[config.mk]
export PLATFORM = ihp-sg13g2
export DESIGN_NAME = cpc_mem_arbiter
export DESIGN_NICKNAME = d
export VERILOG_FILES = /design/src/rtl/cpc_mem_arbiter.sv
export SDC_FILE = /design/constraint.sdc
export NUM_CORES = 1
export LEC_CHECK = 0
export BUFFER_PORTS_ARGS = -buffer_cell sg13g2_buf_2
export CORE_MARGIN = 20
export CORE_UTILIZATION = 54
export CTS_BUF_LIST = sg13g2_buf_16
export DETAILED_ROUTE_END_ITERATION = 16
export GPL_ROUTABILITY_DRIVEN = 0
export PLACE_DENSITY = 0.88
export SLEW_MARGIN = 40
export SYNTH_ARGS = -nofsm -noshare
export SYNTH_HDL_FRONTEND = slang
export SYNTH_SLANG_ARGS = --single-unit
[constraint.sdc]
create_clock -name clk -period 3.15 [get_ports clk]
set_input_delay 0.63 -clock clk [delete_from_list [all_inputs] [get_ports clk]]
set_output_delay 0.63 -clock clk [all_outputs]
set_load 0.03 [all_outputs]
[src/rtl/cpc_mem_arbiter.sv]
// Shares one 16-bit-read RAM port between Gate Array video fetch, Z80 memory cycles and the ROM/disk loader.
// Video has strict priority; the CPU access is edge-captured into a single pending slot.
module cpc_mem_arbiter #(
  parameter int unsigned RD_LAT   = 3,
  parameter int unsigned RECOV    = 1,
  parameter logic [7:0]  VID_BASE = 8'h00
) (
  input  logic        clk,
  input  logic        reset,
  input  logic        vid_req,
  input  logic [14:0] vid_addr,
  output logic        vid_ack,
  output logic [15:0] vid_data,
  input  logic        cpu_rd,
  input  logic        cpu_wr,
  input  logic [22:0] cpu_addr,
  input  logic [7:0]  cpu_din,
  output logic [7:0]  cpu_dout,
  output logic        cpu_busy,
  input  logic        ld_wr,
  input  logic [22:0] ld_addr,
  input  logic [7:0]  ld_din,
  output logic        ld_ack,
  output logic        ram_cs,
  output logic        ram_we,
  output logic [22:0] ram_addr,
  output logic [7:0]  ram_din,
  input  logic [15:0] ram_dout
);

  typedef enum logic [1:0] {S_IDLE, S_ACCESS, S_RECOVER} state_t;
  typedef enum logic [1:0] {SRC_VID, SRC_LD, SRC_CPU} src_t;

  localparam logic [2:0] LAT_LAST   = 3'(RD_LAT - 1);
  localparam logic [2:0] RECOV_LAST = 3'(RECOV - 1);

  state_t      state_q, state_d;
  src_t        src_q, src_d;
  logic [2:0]  cnt_q, cnt_d;
  logic        cur_we_q, cur_we_d;
  logic        cpu_prev_q, cpu_prev_d;
  logic        cpu_busy_q, cpu_busy_d;
  logic        cpu_we_q, cpu_we_d;
  logic [22:0] cpu_addr_q, cpu_addr_d;
  logic [7:0]  cpu_din_q, cpu_din_d;
  logic [7:0]  cpu_dout_q, cpu_dout_d;
  logic        vid_ack_q, vid_ack_d;
  logic [15:0] vid_data_q, vid_data_d;
  logic        ld_ack_q, ld_ack_d;

  logic cpu_req, vid_go, ld_go, done;

  // A request is not re-granted in the cycle its own ack is showing.
  assign cpu_req = cpu_rd | cpu_wr;
  assign vid_go  = vid_req & ~vid_ack_q;
  assign ld_go   = ld_wr & ~ld_ack_q;
  assign done    = cur_we_q ? (cnt_q == 3'd0) : (cnt_q == LAT_LAST);

  always_comb begin
    state_d    = state_q;
    src_d      = src_q;
    cnt_d      = cnt_q;
    cur_we_d   = cur_we_q;
    cpu_prev_d = cpu_req;
    cpu_busy_d = cpu_busy_q;
    cpu_we_d   = cpu_we_q;
    cpu_addr_d = cpu_addr_q;
    cpu_din_d  = cpu_din_q;
    cpu_dout_d = cpu_dout_q;
    vid_ack_d  = 1'b0;
    vid_data_d = vid_data_q;
    ld_ack_d   = 1'b0;
    ram_cs     = 1'b0;
    ram_we     = 1'b0;
    ram_addr   = '0;
    ram_din    = '0;

    if (cpu_req && !cpu_prev_q && !cpu_busy_q) begin
      cpu_busy_d = 1'b1;
      cpu_we_d   = cpu_wr;
      cpu_addr_d = cpu_addr;
      cpu_din_d  = cpu_din;
    end

    case (state_q)
      S_IDLE: begin
        if (vid_go) begin
          ram_cs   = 1'b1;
          ram_addr = {VID_BASE, vid_addr};
          src_d    = SRC_VID;
          cur_we_d = 1'b0;
        end else if (ld_go) begin
          ram_cs   = 1'b1;
          ram_we   = 1'b1;
          ram_addr = ld_addr;
          ram_din  = ld_din;
          src_d    = SRC_LD;
          cur_we_d = 1'b1;
        end else if (cpu_busy_q) begin
          ram_cs   = 1'b1;
          ram_we   = cpu_we_q;
          ram_addr = cpu_addr_q;
          ram_din  = cpu_din_q;
          src_d    = SRC_CPU;
          cur_we_d = cpu_we_q;
        end
        if (ram_cs) begin
          state_d = S_ACCESS;
          cnt_d   = 3'd0;
        end
      end
      S_ACCESS: begin
        cnt_d = cnt_q + 3'd1;
        if (done) begin
          case (src_q)
            SRC_VID: begin
              vid_ack_d  = 1'b1;
              vid_data_d = ram_dout;
            end
            SRC_LD:  ld_ack_d = 1'b1;
            default: begin
              cpu_busy_d = 1'b0;
              if (!cur_we_q) cpu_dout_d = cpu_addr_q[0] ? ram_dout[15:8] : ram_dout[7:0];
            end
          endcase
          cnt_d   = 3'd0;
          state_d = (RECOV == 0) ? S_IDLE : S_RECOVER;
        end
      end
      S_RECOVER: begin
        cnt_d = cnt_q + 3'd1;
        if (cnt_q == RECOV_LAST) state_d = S_IDLE;
      end
      default: state_d = S_IDLE;
    endcase
  end

  always_ff @(posedge clk) begin
    if (reset) begin
      state_q    <= S_IDLE;
      src_q      <= SRC_VID;
      cnt_q      <= '0;
      cur_we_q   <= 1'b0;
      cpu_prev_q <= 1'b0;
      cpu_busy_q <= 1'b0;
      cpu_we_q   <= 1'b0;
      cpu_addr_q <= '0;
      cpu_din_q  <= '0;
      cpu_dout_q <= 8'hFF;
      vid_ack_q  <= 1'b0;
      vid_data_q <= '0;
      ld_ack_q   <= 1'b0;
    end else begin
      state_q    <= state_d;
      src_q      <= src_d;
      cnt_q      <= cnt_d;
      cur_we_q   <= cur_we_d;
      cpu_prev_q <= cpu_prev_d;
      cpu_busy_q <= cpu_busy_d;
      cpu_we_q   <= cpu_we_d;
      cpu_addr_q <= cpu_addr_d;
      cpu_din_q  <= cpu_din_d;
      cpu_dout_q <= cpu_dout_d;
      vid_ack_q  <= vid_ack_d;
      vid_data_q <= vid_data_d;
      ld_ack_q   <= ld_ack_d;
    end
  end

  assign vid_ack  = vid_ack_q;
  assign vid_data = vid_data_q;
  assign ld_ack   = ld_ack_q;
  assign cpu_busy = cpu_busy_q;
  assign cpu_dout = cpu_dout_q;

endmodule

==> results of run 1 <==
[synthesized netlist by cell type (all sizes together)]
master and instances:
buf 31, a221oi 1, nor2b 41, nor3 4, or2 2, nand2b 8, inv 26, and2 2
nand4 1, tiehi 1, nor2 16, mux2 24, dfrbpq 68, o21ai 23, nand3 1, nor4 11
a21oi 47, a21o 2, a22oi 32, nand2 75, xor2 1, xnor2 1
[path summary, 6_finish.rpt]
check | startpoint | endpoint | cells past startpoint
max | vid_req | ram_din[0] | 8
min | cpu_addr_q[12] | cpu_addr_q[12] | 2
max reg2reg | cpu_busy | cpu_addr_q[19] | 6
min reg2reg | cpu_addr_q[12] | cpu_addr_q[12] | 2
[cells by family after synthesis]
group | Yosys count | synth area share, %
simple gates | 161 | 20.5
compound gates | 105 | 15.6
flops | 68 | 50.8
buf+inv | 57 | 5.90
mux | 24 | 6.64
xor+xnor | 2 | 0.443
other cells | 1 | 0.111
[final cells by class]
class	instances	area (um^2)
flip-flops and latches	68	3330
multi-input cells	292	2830
fillers	456	2280
repair buffers	195	1720
clock buffers	17	771
tie cells	68	494
inverters	26	142
clock inverters	12	65.3
[flip-flops by register name (all words and copies together) (netlist names), 2 cells and up]
| name | flops |
|---|---|
| cpu_din_q | 8 |
| cpu_dout | 8 |
| state_q | 2 |
| src_q | 2 |
| vid_data | 16 |
| cnt_q | 3 |
| cpu_addr_q | 23 |
[per-layer routing]
layer,wire length [um],global-route usage (%)
Metal3,6810,14.7
Metal2,9700,29.2
Metal5,0,0
Metal4,762,0.416
[stage by stage]
step	worst slack [ns]	power, uW	hold slack [ns]
6_report	0.611	2600	0.299
5_1_grt	0.504	2670	0.317
4_1_cts	0.631	2610	0.303
3_5_place_dp	0.687	1500	0.293
3_3_place_gp	0.720	1490	0.288
2_1_floorplan	0.964	1390	0.278
[worst min-delay path, delay by kind of cell, from the launching register on]
family          cells  cell delay [ns]
simple gates        1             0.04
flops               1             0.18
compound gates      1             0.05
[report_power, final]
group | switching (uW) | internal, uW
Sequential | 19.1 | 1210
Clock | 313 | 788
Combinational | 160 | 113
==> key figures, run 1 <==
Worst setup path
  – Worst path buffer plus inverter count: 5
  – WP data arrival: 1.91 ns
  – Slowest cell delay on critical path: 0.46 ns
  – Crit Path Category: primary input to output port
  – Crit-path slowest cell: nor3_1
  – Reg2Reg Setup Slack: 1.70 ns
  – Worst Path Max Fanout: 8
  – Worst Setup End Kind: output port
  – Family with the most delay on the worst path: simple AND/OR/NAND/NOR gates
  – Crit start category: primary input
  – Crit path required time: 2.52 ns
  – Cells along the critical path: buf_2, nor2b_1, nor3_1, buf_8, buf_1, a22oi_1, inv_1, buf_2
  – Most common cell on crit path: buf_2

Synthesis
  – Syn Area/Cell: 15.7 um^2
  – Synth top area share: approximately half
  – Synth area leader: dfrbpq_1
  – Top cells by area, synth: dfrbpq_1 51%, nand2_1 8.3%, mux2_1 6.6%
  – Yosys warnings: 1
  – Seq cells post-synth: roughly 70
  – Count of cell types in the netlist: 28
  – Synthesized cell area: approximately 6600 um^2
  – Synthesized instance count: 418
  – Register area share after synthesis: 50.8%

Detailed routing
  – Routed vias/inst: 5.49
  – DR vias: between 3000 and 4000
  – Remaining DRCs: 0
  – Routed WL: roughly 17000 um
  – DR iter-0 viols: 229
  – WL/cell: between 20 and 30 um
  – Drt first pass iters: 4
  – Post-route ant nets: 0

Run status
  – Status: finished with violations
  – Failing checks: max-fanout violations

Power
  – VDD IR max: between 5 and 6 mV
  – Pleak: around 0.22 uW
  – Power per cell area: 278 nW/um^2

Floorplanning
  – Core area: 11600 um^2
  – Num rows: 28
  – Die X: between 150 and 200 um
  – Die Y: roughly 150 um
  – Initial Util: ~56%
  – IO Pins: 159
  – Die footprint: 22600 um^2
  – Tap Cells: 0

Finish
  – Design area: 9350 um^2
  – Most frequent cells in the layout: 158 x buf_2, 75 x nand2_1, 68 x dfrbpq_1, 68 x tiehi, 47 x a21oi_1
  – Share of post-route cells with drive strength above 1: between 20% and 30%
  – Finished Layout Cells: 678
  – Diode count: 0
  – Fin util: 80.4%
  – Commonest non-fill, non-tap cell in the layout: buf_2
  – Fin nets: between 700 and 800
  – Area Growth Syn to Fin: 42.7%

Timing
  – Worst-margin pin slew: 0.532 ns
  – Worst clock skew: between 0.009 and 0.01 ns
  – Final Critical Period: 2.54 ns
  – Slew headroom: 78.8%
  – Max-fanout violation count: 1
  – Setup_tns: 0 ns
  – Final worst path period share: 80.6%
  – Unrepaired setup endpoints after global routing: false
  – Fmax: 394 MHz
  – Max Slew Vio Count: 0
  – Final Hold Fails: 0
  – Final setup viols: 0

Global routing
  – First-pass GRT wire length: 26300 um
  – Antenna violations before repair: 0
  – Total grt overflow: 0
  – Overall routing resource usage: a little over a tenth
  – Largest net degree at the start of global routing: 17
  – Number of global-route vias before repair: 3729

CTS
  – Post CTS Setup Buffer Count: 0
  – Clk buf depth: 2
  – CTS tree: built
  – Hold_buf cts: 0
  – Htree depth: 4
  – # resized after CTS: 0
  – Clock latency on the worst-skew pair: between 0.2 and 0.25 ns
  – Num Clock Sinks: 68
  – Worst-path clk slew: about 0.020 ns
  – CTS Buf Count: 17
  – Clk root buf: buf_16

Hold path
  – Hold WC Path Type: flip-flop to flip-flop

Placement
  – DP HPWL: 13500 um
  – I/O Buffers: 158
  – Placed instance count: 649
  – Placed Instance Area: 8510 um^2

Job
  – Max Cap Viol: 0
No activity file was read; power rests on OpenSTA's default activity.
==> run 2, diff against run 1 <==
--- a/config.mk
+++ b/config.mk
@@ -7,11 +7,11 @@
 export LEC_CHECK = 0
 export BUFFER_PORTS_ARGS = -buffer_cell sg13g2_buf_2
 export CORE_MARGIN = 20
-export CORE_UTILIZATION = 54
+export CORE_UTILIZATION = 50
 export CTS_BUF_LIST = sg13g2_buf_16
 export DETAILED_ROUTE_END_ITERATION = 16
 export GPL_ROUTABILITY_DRIVEN = 0
-export PLACE_DENSITY = 0.88
+export PLACE_DENSITY = 0.82
 export SLEW_MARGIN = 40
 export SYNTH_ARGS = -nofsm -noshare
 export SYNTH_HDL_FRONTEND = slang
==> constraint.sdc (replaced) <==
create_clock -name clk -period 2.4 [get_ports clk]
set_input_delay 0.48 -clock clk [delete_from_list [all_inputs] [get_ports clk]]
set_output_delay 0.48 -clock clk [all_outputs]
set_load 0.03 [all_outputs]
==> run 2 against run 1 <==
Net effect:
- the flow still finishes with violations (max-fanout violations)
- flip-flop and latch count unchanged
- via count up 0.40%
- critical path type unchanged
- clock skew down 0.0040 ns
- worst setup slack worse by 0.43 ns
- global-route usage down 0.89 points
- non-clock buffer count up 3
- register-to-register slack worse by 0.74 ns
- worst hold slack about the same
- sequential power up 31%
- clock-buffer cell count unchanged
- combinational power up 32%
- largest power group unchanged
==> key figures, run 2 (synthesis gave the netlist of run 1 again) <==
Timing
  – Max Slew Vio Count: 0
  – Slew headroom: ~77%
  – Hold slack: approximately 0.3 ns
  – Unrepaired setup endpoints after global routing: false
  – Final Hold Fails: 0
  – Final Critical Period: 2.22 ns
  – Final worst path period share: 92.4%
  – Fmax: 451 MHz
  – Final setup viols: 0
  – Worst clock skew: 0.00526 ns
  – Max-fanout violation count: 1
  – Worst-margin pin slew: about 0.57 ns
  – Setup_tns: 0 ns

Worst setup path
  – Reg-to-reg endpoint: cpu_addr_q[17]
  – RR Startpoint: cpu_busy
  – WP data arrival: 1.74 ns
  – Worst Path Max Fanout: 8
  – Critical Path Start: vid_req
  – Reg2Reg Setup Slack: around 0.96 ns
  – Reg2Reg Depth: 6
  – Crit start category: primary input
  – Worst Setup End Kind: output port
  – Crit path required time: 1.92 ns
  – Worst setup path endpoint: ram_addr[7]
  – Crit Path Category: primary input to output port

Detailed routing
  – Routed vias/inst: 5.49
  – Remaining DRCs: 0
  – Routed WL: 16900 um
  – Drt first pass iters: 4
  – Post-route ant nets: 0
  – WL/cell: 24.9 um
  – DR iter-0 viols: 260
  – DR vias: 3738

Finish
  – Fin util: approximately three quarters
  – Share of post-route cells with drive strength above 1: a little over a quarter
  – Area Growth Syn to Fin: 42.8%
  – Max FFs per register: 23
  – Largest Register: cpu_addr_q
  – Diode count: 0
  – Fillers: 551
  – Most frequent cells in the layout: 161 x buf_2, 75 x nand2_1, 68 x dfrbpq_1, 68 x tiehi, 47 x a21oi_1
  – Commonest non-fill, non-tap cell in the layout: buf_2
  – Fin nets: 770
  – Design area: around 9400 um^2

CTS
  – Worst-path clk slew: 0.02 ns
  – Clk root buf: buf_16
  – Post CTS Setup Buffer Count: 0
  – CTS tree: built
  – Hold_buf cts: 0
  – Htree depth: 4
  – Clock latency on the worst-skew pair: 0.21 ns
  – Clk buf depth: 2
  – # resized after CTS: 0
  – CTS Buf Count: 17
  – Num Clock Sinks: 68

Floorplanning
  – IO Pins: 159
  – Die X: 155 um
  – Tap Cells: 0
  – Num rows: 29
  – Initial Util: ~52%
  – Die Y: about 150 um
  – Die footprint: 23900 um^2
  – Core area: 12500 um^2

Global routing
  – First-pass GRT wire length: 25700 um
  – Antenna violations before repair: 0
  – Largest net degree at the start of global routing: 17
  – Number of global-route vias before repair: 3783
  – Overall routing resource usage: 9.74%
  – Total grt overflow: 0

Placement
  – DP HPWL: 13800 um
  – Placed Instance Area: between 8000 and 9000 um^2
  – I/O Buffers: ~160

Run status
  – Status: finished with violations
  – Failing checks: max-fanout violations

Power
  – VDD IR max: 9.77 mV
  – Power per cell area: 364 nW/um^2
  – Pleak: 0.267 uW
  – Total power: 3410 uW

Hold path
  – Hold WC Path Type: flip-flop to flip-flop
  – Hold path cells: 2

Job
  – Max Cap Viol: 0
## run 2: cell types whose count changed in the layout (fill, tap and decap cells not counted)
cell   before  now
buf_1      36   37
buf_2     158  161
buf_8       1    0
## run 2: how the worst min path moves through the flow
stage,startpoint,endpoint
2_1_floorplan,cpu_addr_q[12],cpu_addr_q[12]
3_3_place_gp,src_q[0],ld_ack
3_5_place_dp,cpu_addr_q[2],cpu_addr_q[2]
4_1_cts,cpu_addr_q[2],cpu_addr_q[2]
5_1_grt,cpu_addr_q[4],cpu_addr_q[4]
6_report,cpu_addr_q[2],cpu_addr_q[2]
## run 2: final cells by class
class                           count  area (um^2)  area share [%]
Clock buffer                       17          771            8.24
Tie cell                           68          494            5.27
Sequential cell                    68         3330            35.6
Timing Repair Buffer              198         1730            18.5
Inverter                           26          142            1.51
Clock inverter                     12         65.3           0.698
Multi-Input combinational cell    292         2830            30.2
## run 2: worst max-delay path: stages
cell and delay, ns:
buf_2 0.06, nor2b_1 0.12, nor3_1 0.48, buf_1 0.26, a22oi_1 0.12, o21ai_1 0.07
buf_2 0.16
## run 2: where the power goes
group          switching [uW]  total [uW]  internal, uW
Sequential               23.3        1610          1590
Clock                     404        1440          1030
Combinational             212         361           148
## run 2: through the flow
stage | instances | worst slack, ns
after detailed placement | 652 | 0.200
after CTS | 681 | 0.195
after global placement | 652 | 0.278
after floorplan | 485 | 0.514
final | 681 | 0.182
after global routing | 681 | 0.0281
## run 2: routing by layer
layer,global-route usage (%),vias up,routed length [um]
Metal5,0,-,8
Metal4,0.366,2,736
Metal3,14.2,124,6980
Metal2,25.8,1692,9200
Metal1,-,1920,-
==> run 3, diff against run 2 <==
--- a/config.mk
+++ b/config.mk
@@ -6,11 +6,10 @@
 export NUM_CORES = 1
 export LEC_CHECK = 0
 export BUFFER_PORTS_ARGS = -buffer_cell sg13g2_buf_2
-export CORE_MARGIN = 20
 export CORE_UTILIZATION = 50
 export CTS_BUF_LIST = sg13g2_buf_16
 export DETAILED_ROUTE_END_ITERATION = 16
-export GPL_ROUTABILITY_DRIVEN = 0
+export GPL_ROUTABILITY_DRIVEN = 1
 export PLACE_DENSITY = 0.82
 export SLEW_MARGIN = 40
 export SYNTH_ARGS = -nofsm -noshare
==> run 3 against run 2 <==
Net effect:
- via count shrank 2.0%
- critical path depth is the same
- worst setup slack gained 0.18 ns
- routed wire length shrank 3.1%
- sequential share of layout area is essentially flat
- fmax grew 8.9%
- critical path type unchanged
- non-clock buffer count shrank 1
- core utilization is essentially flat
- total power is essentially flat
- the flow still finishes with violations (max-fanout violations)
- critical endpoint is now ram_addr[2]
- flip-flop and latch count is the same
- cell count shrank 0.15%
- highest routed layer unchanged
==> key figures, run 3 (synthesis gave the netlist of run 1 again) <==
Power
  – Power per cell area: 365 nW/um^2
  – Pleak: approximately 0.26 uW
  – Total power: 3410 uW
  – VDD IR max: 9.50 mV

Finish
  – Multi-input logic area: 2830 um^2
  – Area Growth Syn to Fin: 42.8%
  – Max FFs per register: 23
  – Fin nets: 769
  – Reg area: between 3000 and 4000 um^2
  – Diode count: 0
  – Commonest non-fill, non-tap cell in the layout: buf_2
  – Largest Register: cpu_addr_q
  – Share of post-route cells with drive strength above 1: 26.6%
  – Fillers: 587
  – Finished Layout Cells: 680
  – Most frequent cells in the layout: 159 x buf_2, 75 x nand2_1, 68 x dfrbpq_1, 68 x tiehi, 47 x a21oi_1

Floorplanning
  – Num rows: 29
  – Core area: 12500 um^2
  – Tap Cells: 0
  – Die footprint: 22400 um^2
  – Die X: about 150 um
  – Die Y: 150 um
  – Initial Util: 52.3%
  – IO Pins: 159

CTS
  – CTS tree: built
  – Worst-path clk slew: 0.02 ns
  – Post CTS Setup Buffer Count: 0
  – Htree depth: 4
  – Hold_buf cts: 0
  – Clk buf depth: 2
  – Clock latency on the worst-skew pair: ~0.21 ns
  – Num Clock Sinks: 68
  – CTS Buf Count: 17
  – Clk root buf: buf_16
  – # resized after CTS: 0

Placement
  – Placed instance count: 651
  – DP HPWL: 13300 um
  – I/O Buffers: roughly 160
  – Pre-CTS WS: 0.368 ns
  – RD Place Congestion: about 0.6

Job
  – Max Cap Viol: 0

Detailed routing
  – WL/cell: 24.1 um
  – Drt first pass iters: 4
  – WL Metal3: 6600 um
  – Post-route ant nets: 0
  – Routed vias/inst: around 5.4
  – DR iter-0 viols: around 200
  – Routed WL: 16400 um
  – Metal2 wire length: 8680 um
  – DR vias: 3664
  – Metal4 WL: 1130 um
  – Remaining DRCs: 0

Timing
  – Final Critical Period: about 2.0 ns
  – Worst-margin pin slew: 0.404 ns
  – Final Hold Fails: 0
  – Max-fanout violation count: 1
  – Worst clock skew: 0.00940 ns
  – Final setup viols: 0
  – Setup_tns: 0 ns
  – Unrepaired setup endpoints after global routing: false
  – Final Worst Setup Slack: 0.363 ns
  – Final worst path period share: 84.9%
  – Fmax: 491 MHz
  – Slew headroom: ~84%
  – Max Slew Vio Count: 0

Worst setup path
  – Worst path buffer plus inverter count: 4
  – Crit start category: primary input
  – Cells along the critical path: buf_2, nor2b_1, buf_1, buf_1, a22oi_1, o21ai_1, buf_2
  – Worst Path Max Fanout: 8
  – Crit path required time: 1.92 ns
  – WP data arrival: 1.56 ns
  – Family with the most delay on the worst path: buffers and inverters
  – Crit-path slowest cell: buf_1
  – Reg2Reg Setup Slack: 1.01 ns
  – Slowest cell delay on critical path: 0.22 ns
  – Worst Setup End Kind: output port
  – Crit Path Category: primary input to output port

Global routing
  – Largest net degree at the start of global routing: 17
  – First-pass GRT wire length: between 20000 and 25000 um
  – Overall routing resource usage: 9.96%
  – Antenna violations before repair: 0
  – Number of global-route vias before repair: 3758
  – Total grt overflow: 0

Hold path
  – Hold WC Path Type: flip-flop to flip-flop

Run status
  – Failing checks: max-fanout violations
  – Status: finished with violations
-- run 3: cell types whose count changed in the layout (fill, tap and decap cells not counted) --
cell	delta
buf_2	-2
buf_4	+1
-- run 3: tightest hold or removal path: stages, from the launching register on --
cell	delay [ns]
dfrbpq_1	0.17
nand2_1	0.03
a21oi_1	0.05
-- run 3: layer usage --
layer / vias to the layer above / GRT usage (%) / share of wire, %
Metal4: 2 / 1.19 / 6.9
Metal1: 1916 / - / -
Metal2: 1621 / 26.1 / 53
Metal5: - / 0 / 0.024
Metal3: 125 / 14.0 / 40
-- run 3: where the power goes --
| part | total [uW] | internal (uW) | switching [uW] |
|---|---|---|---|
| Combinational | 359 | 149 | 210 |
| Sequential | 1610 | 1590 | 23.5 |
| Clock | 1440 | 1030 | 410 |
-- run 3: cell type report --
class	instances	share of cell area, %
multi-input combinational	292	30.2
clock buffer	17	8.24
timing repair buffer	197	18.4
clock inverter	12	0.698
sequential	68	35.6
tie	68	5.27
inverter	26	1.51
-- run 3: stage by stage --
step           instance area (um^2)  hold slack [ns]  util [%]
2_1_floorplan                  7040            0.278         -
3_3_place_gp                   8520            0.287      68.1
3_5_place_dp                   8520            0.294      68.1
4_1_cts                        9360            0.303      74.7
5_1_grt                        9360            0.313      74.7
6_report                       9360            0.299      74.7
-- run 3: worst paths after layout --
kind | startpoint | to | cells after the start
hold / removal | cpu_addr_q[9] | cpu_addr_q[9] | 2
setup reg to reg | cur_we_q | vid_data[12] | 5
setup / recovery | vid_req | ram_addr[2] | 7
hold reg to reg | cpu_addr_q[9] | cpu_addr_q[9] | 2
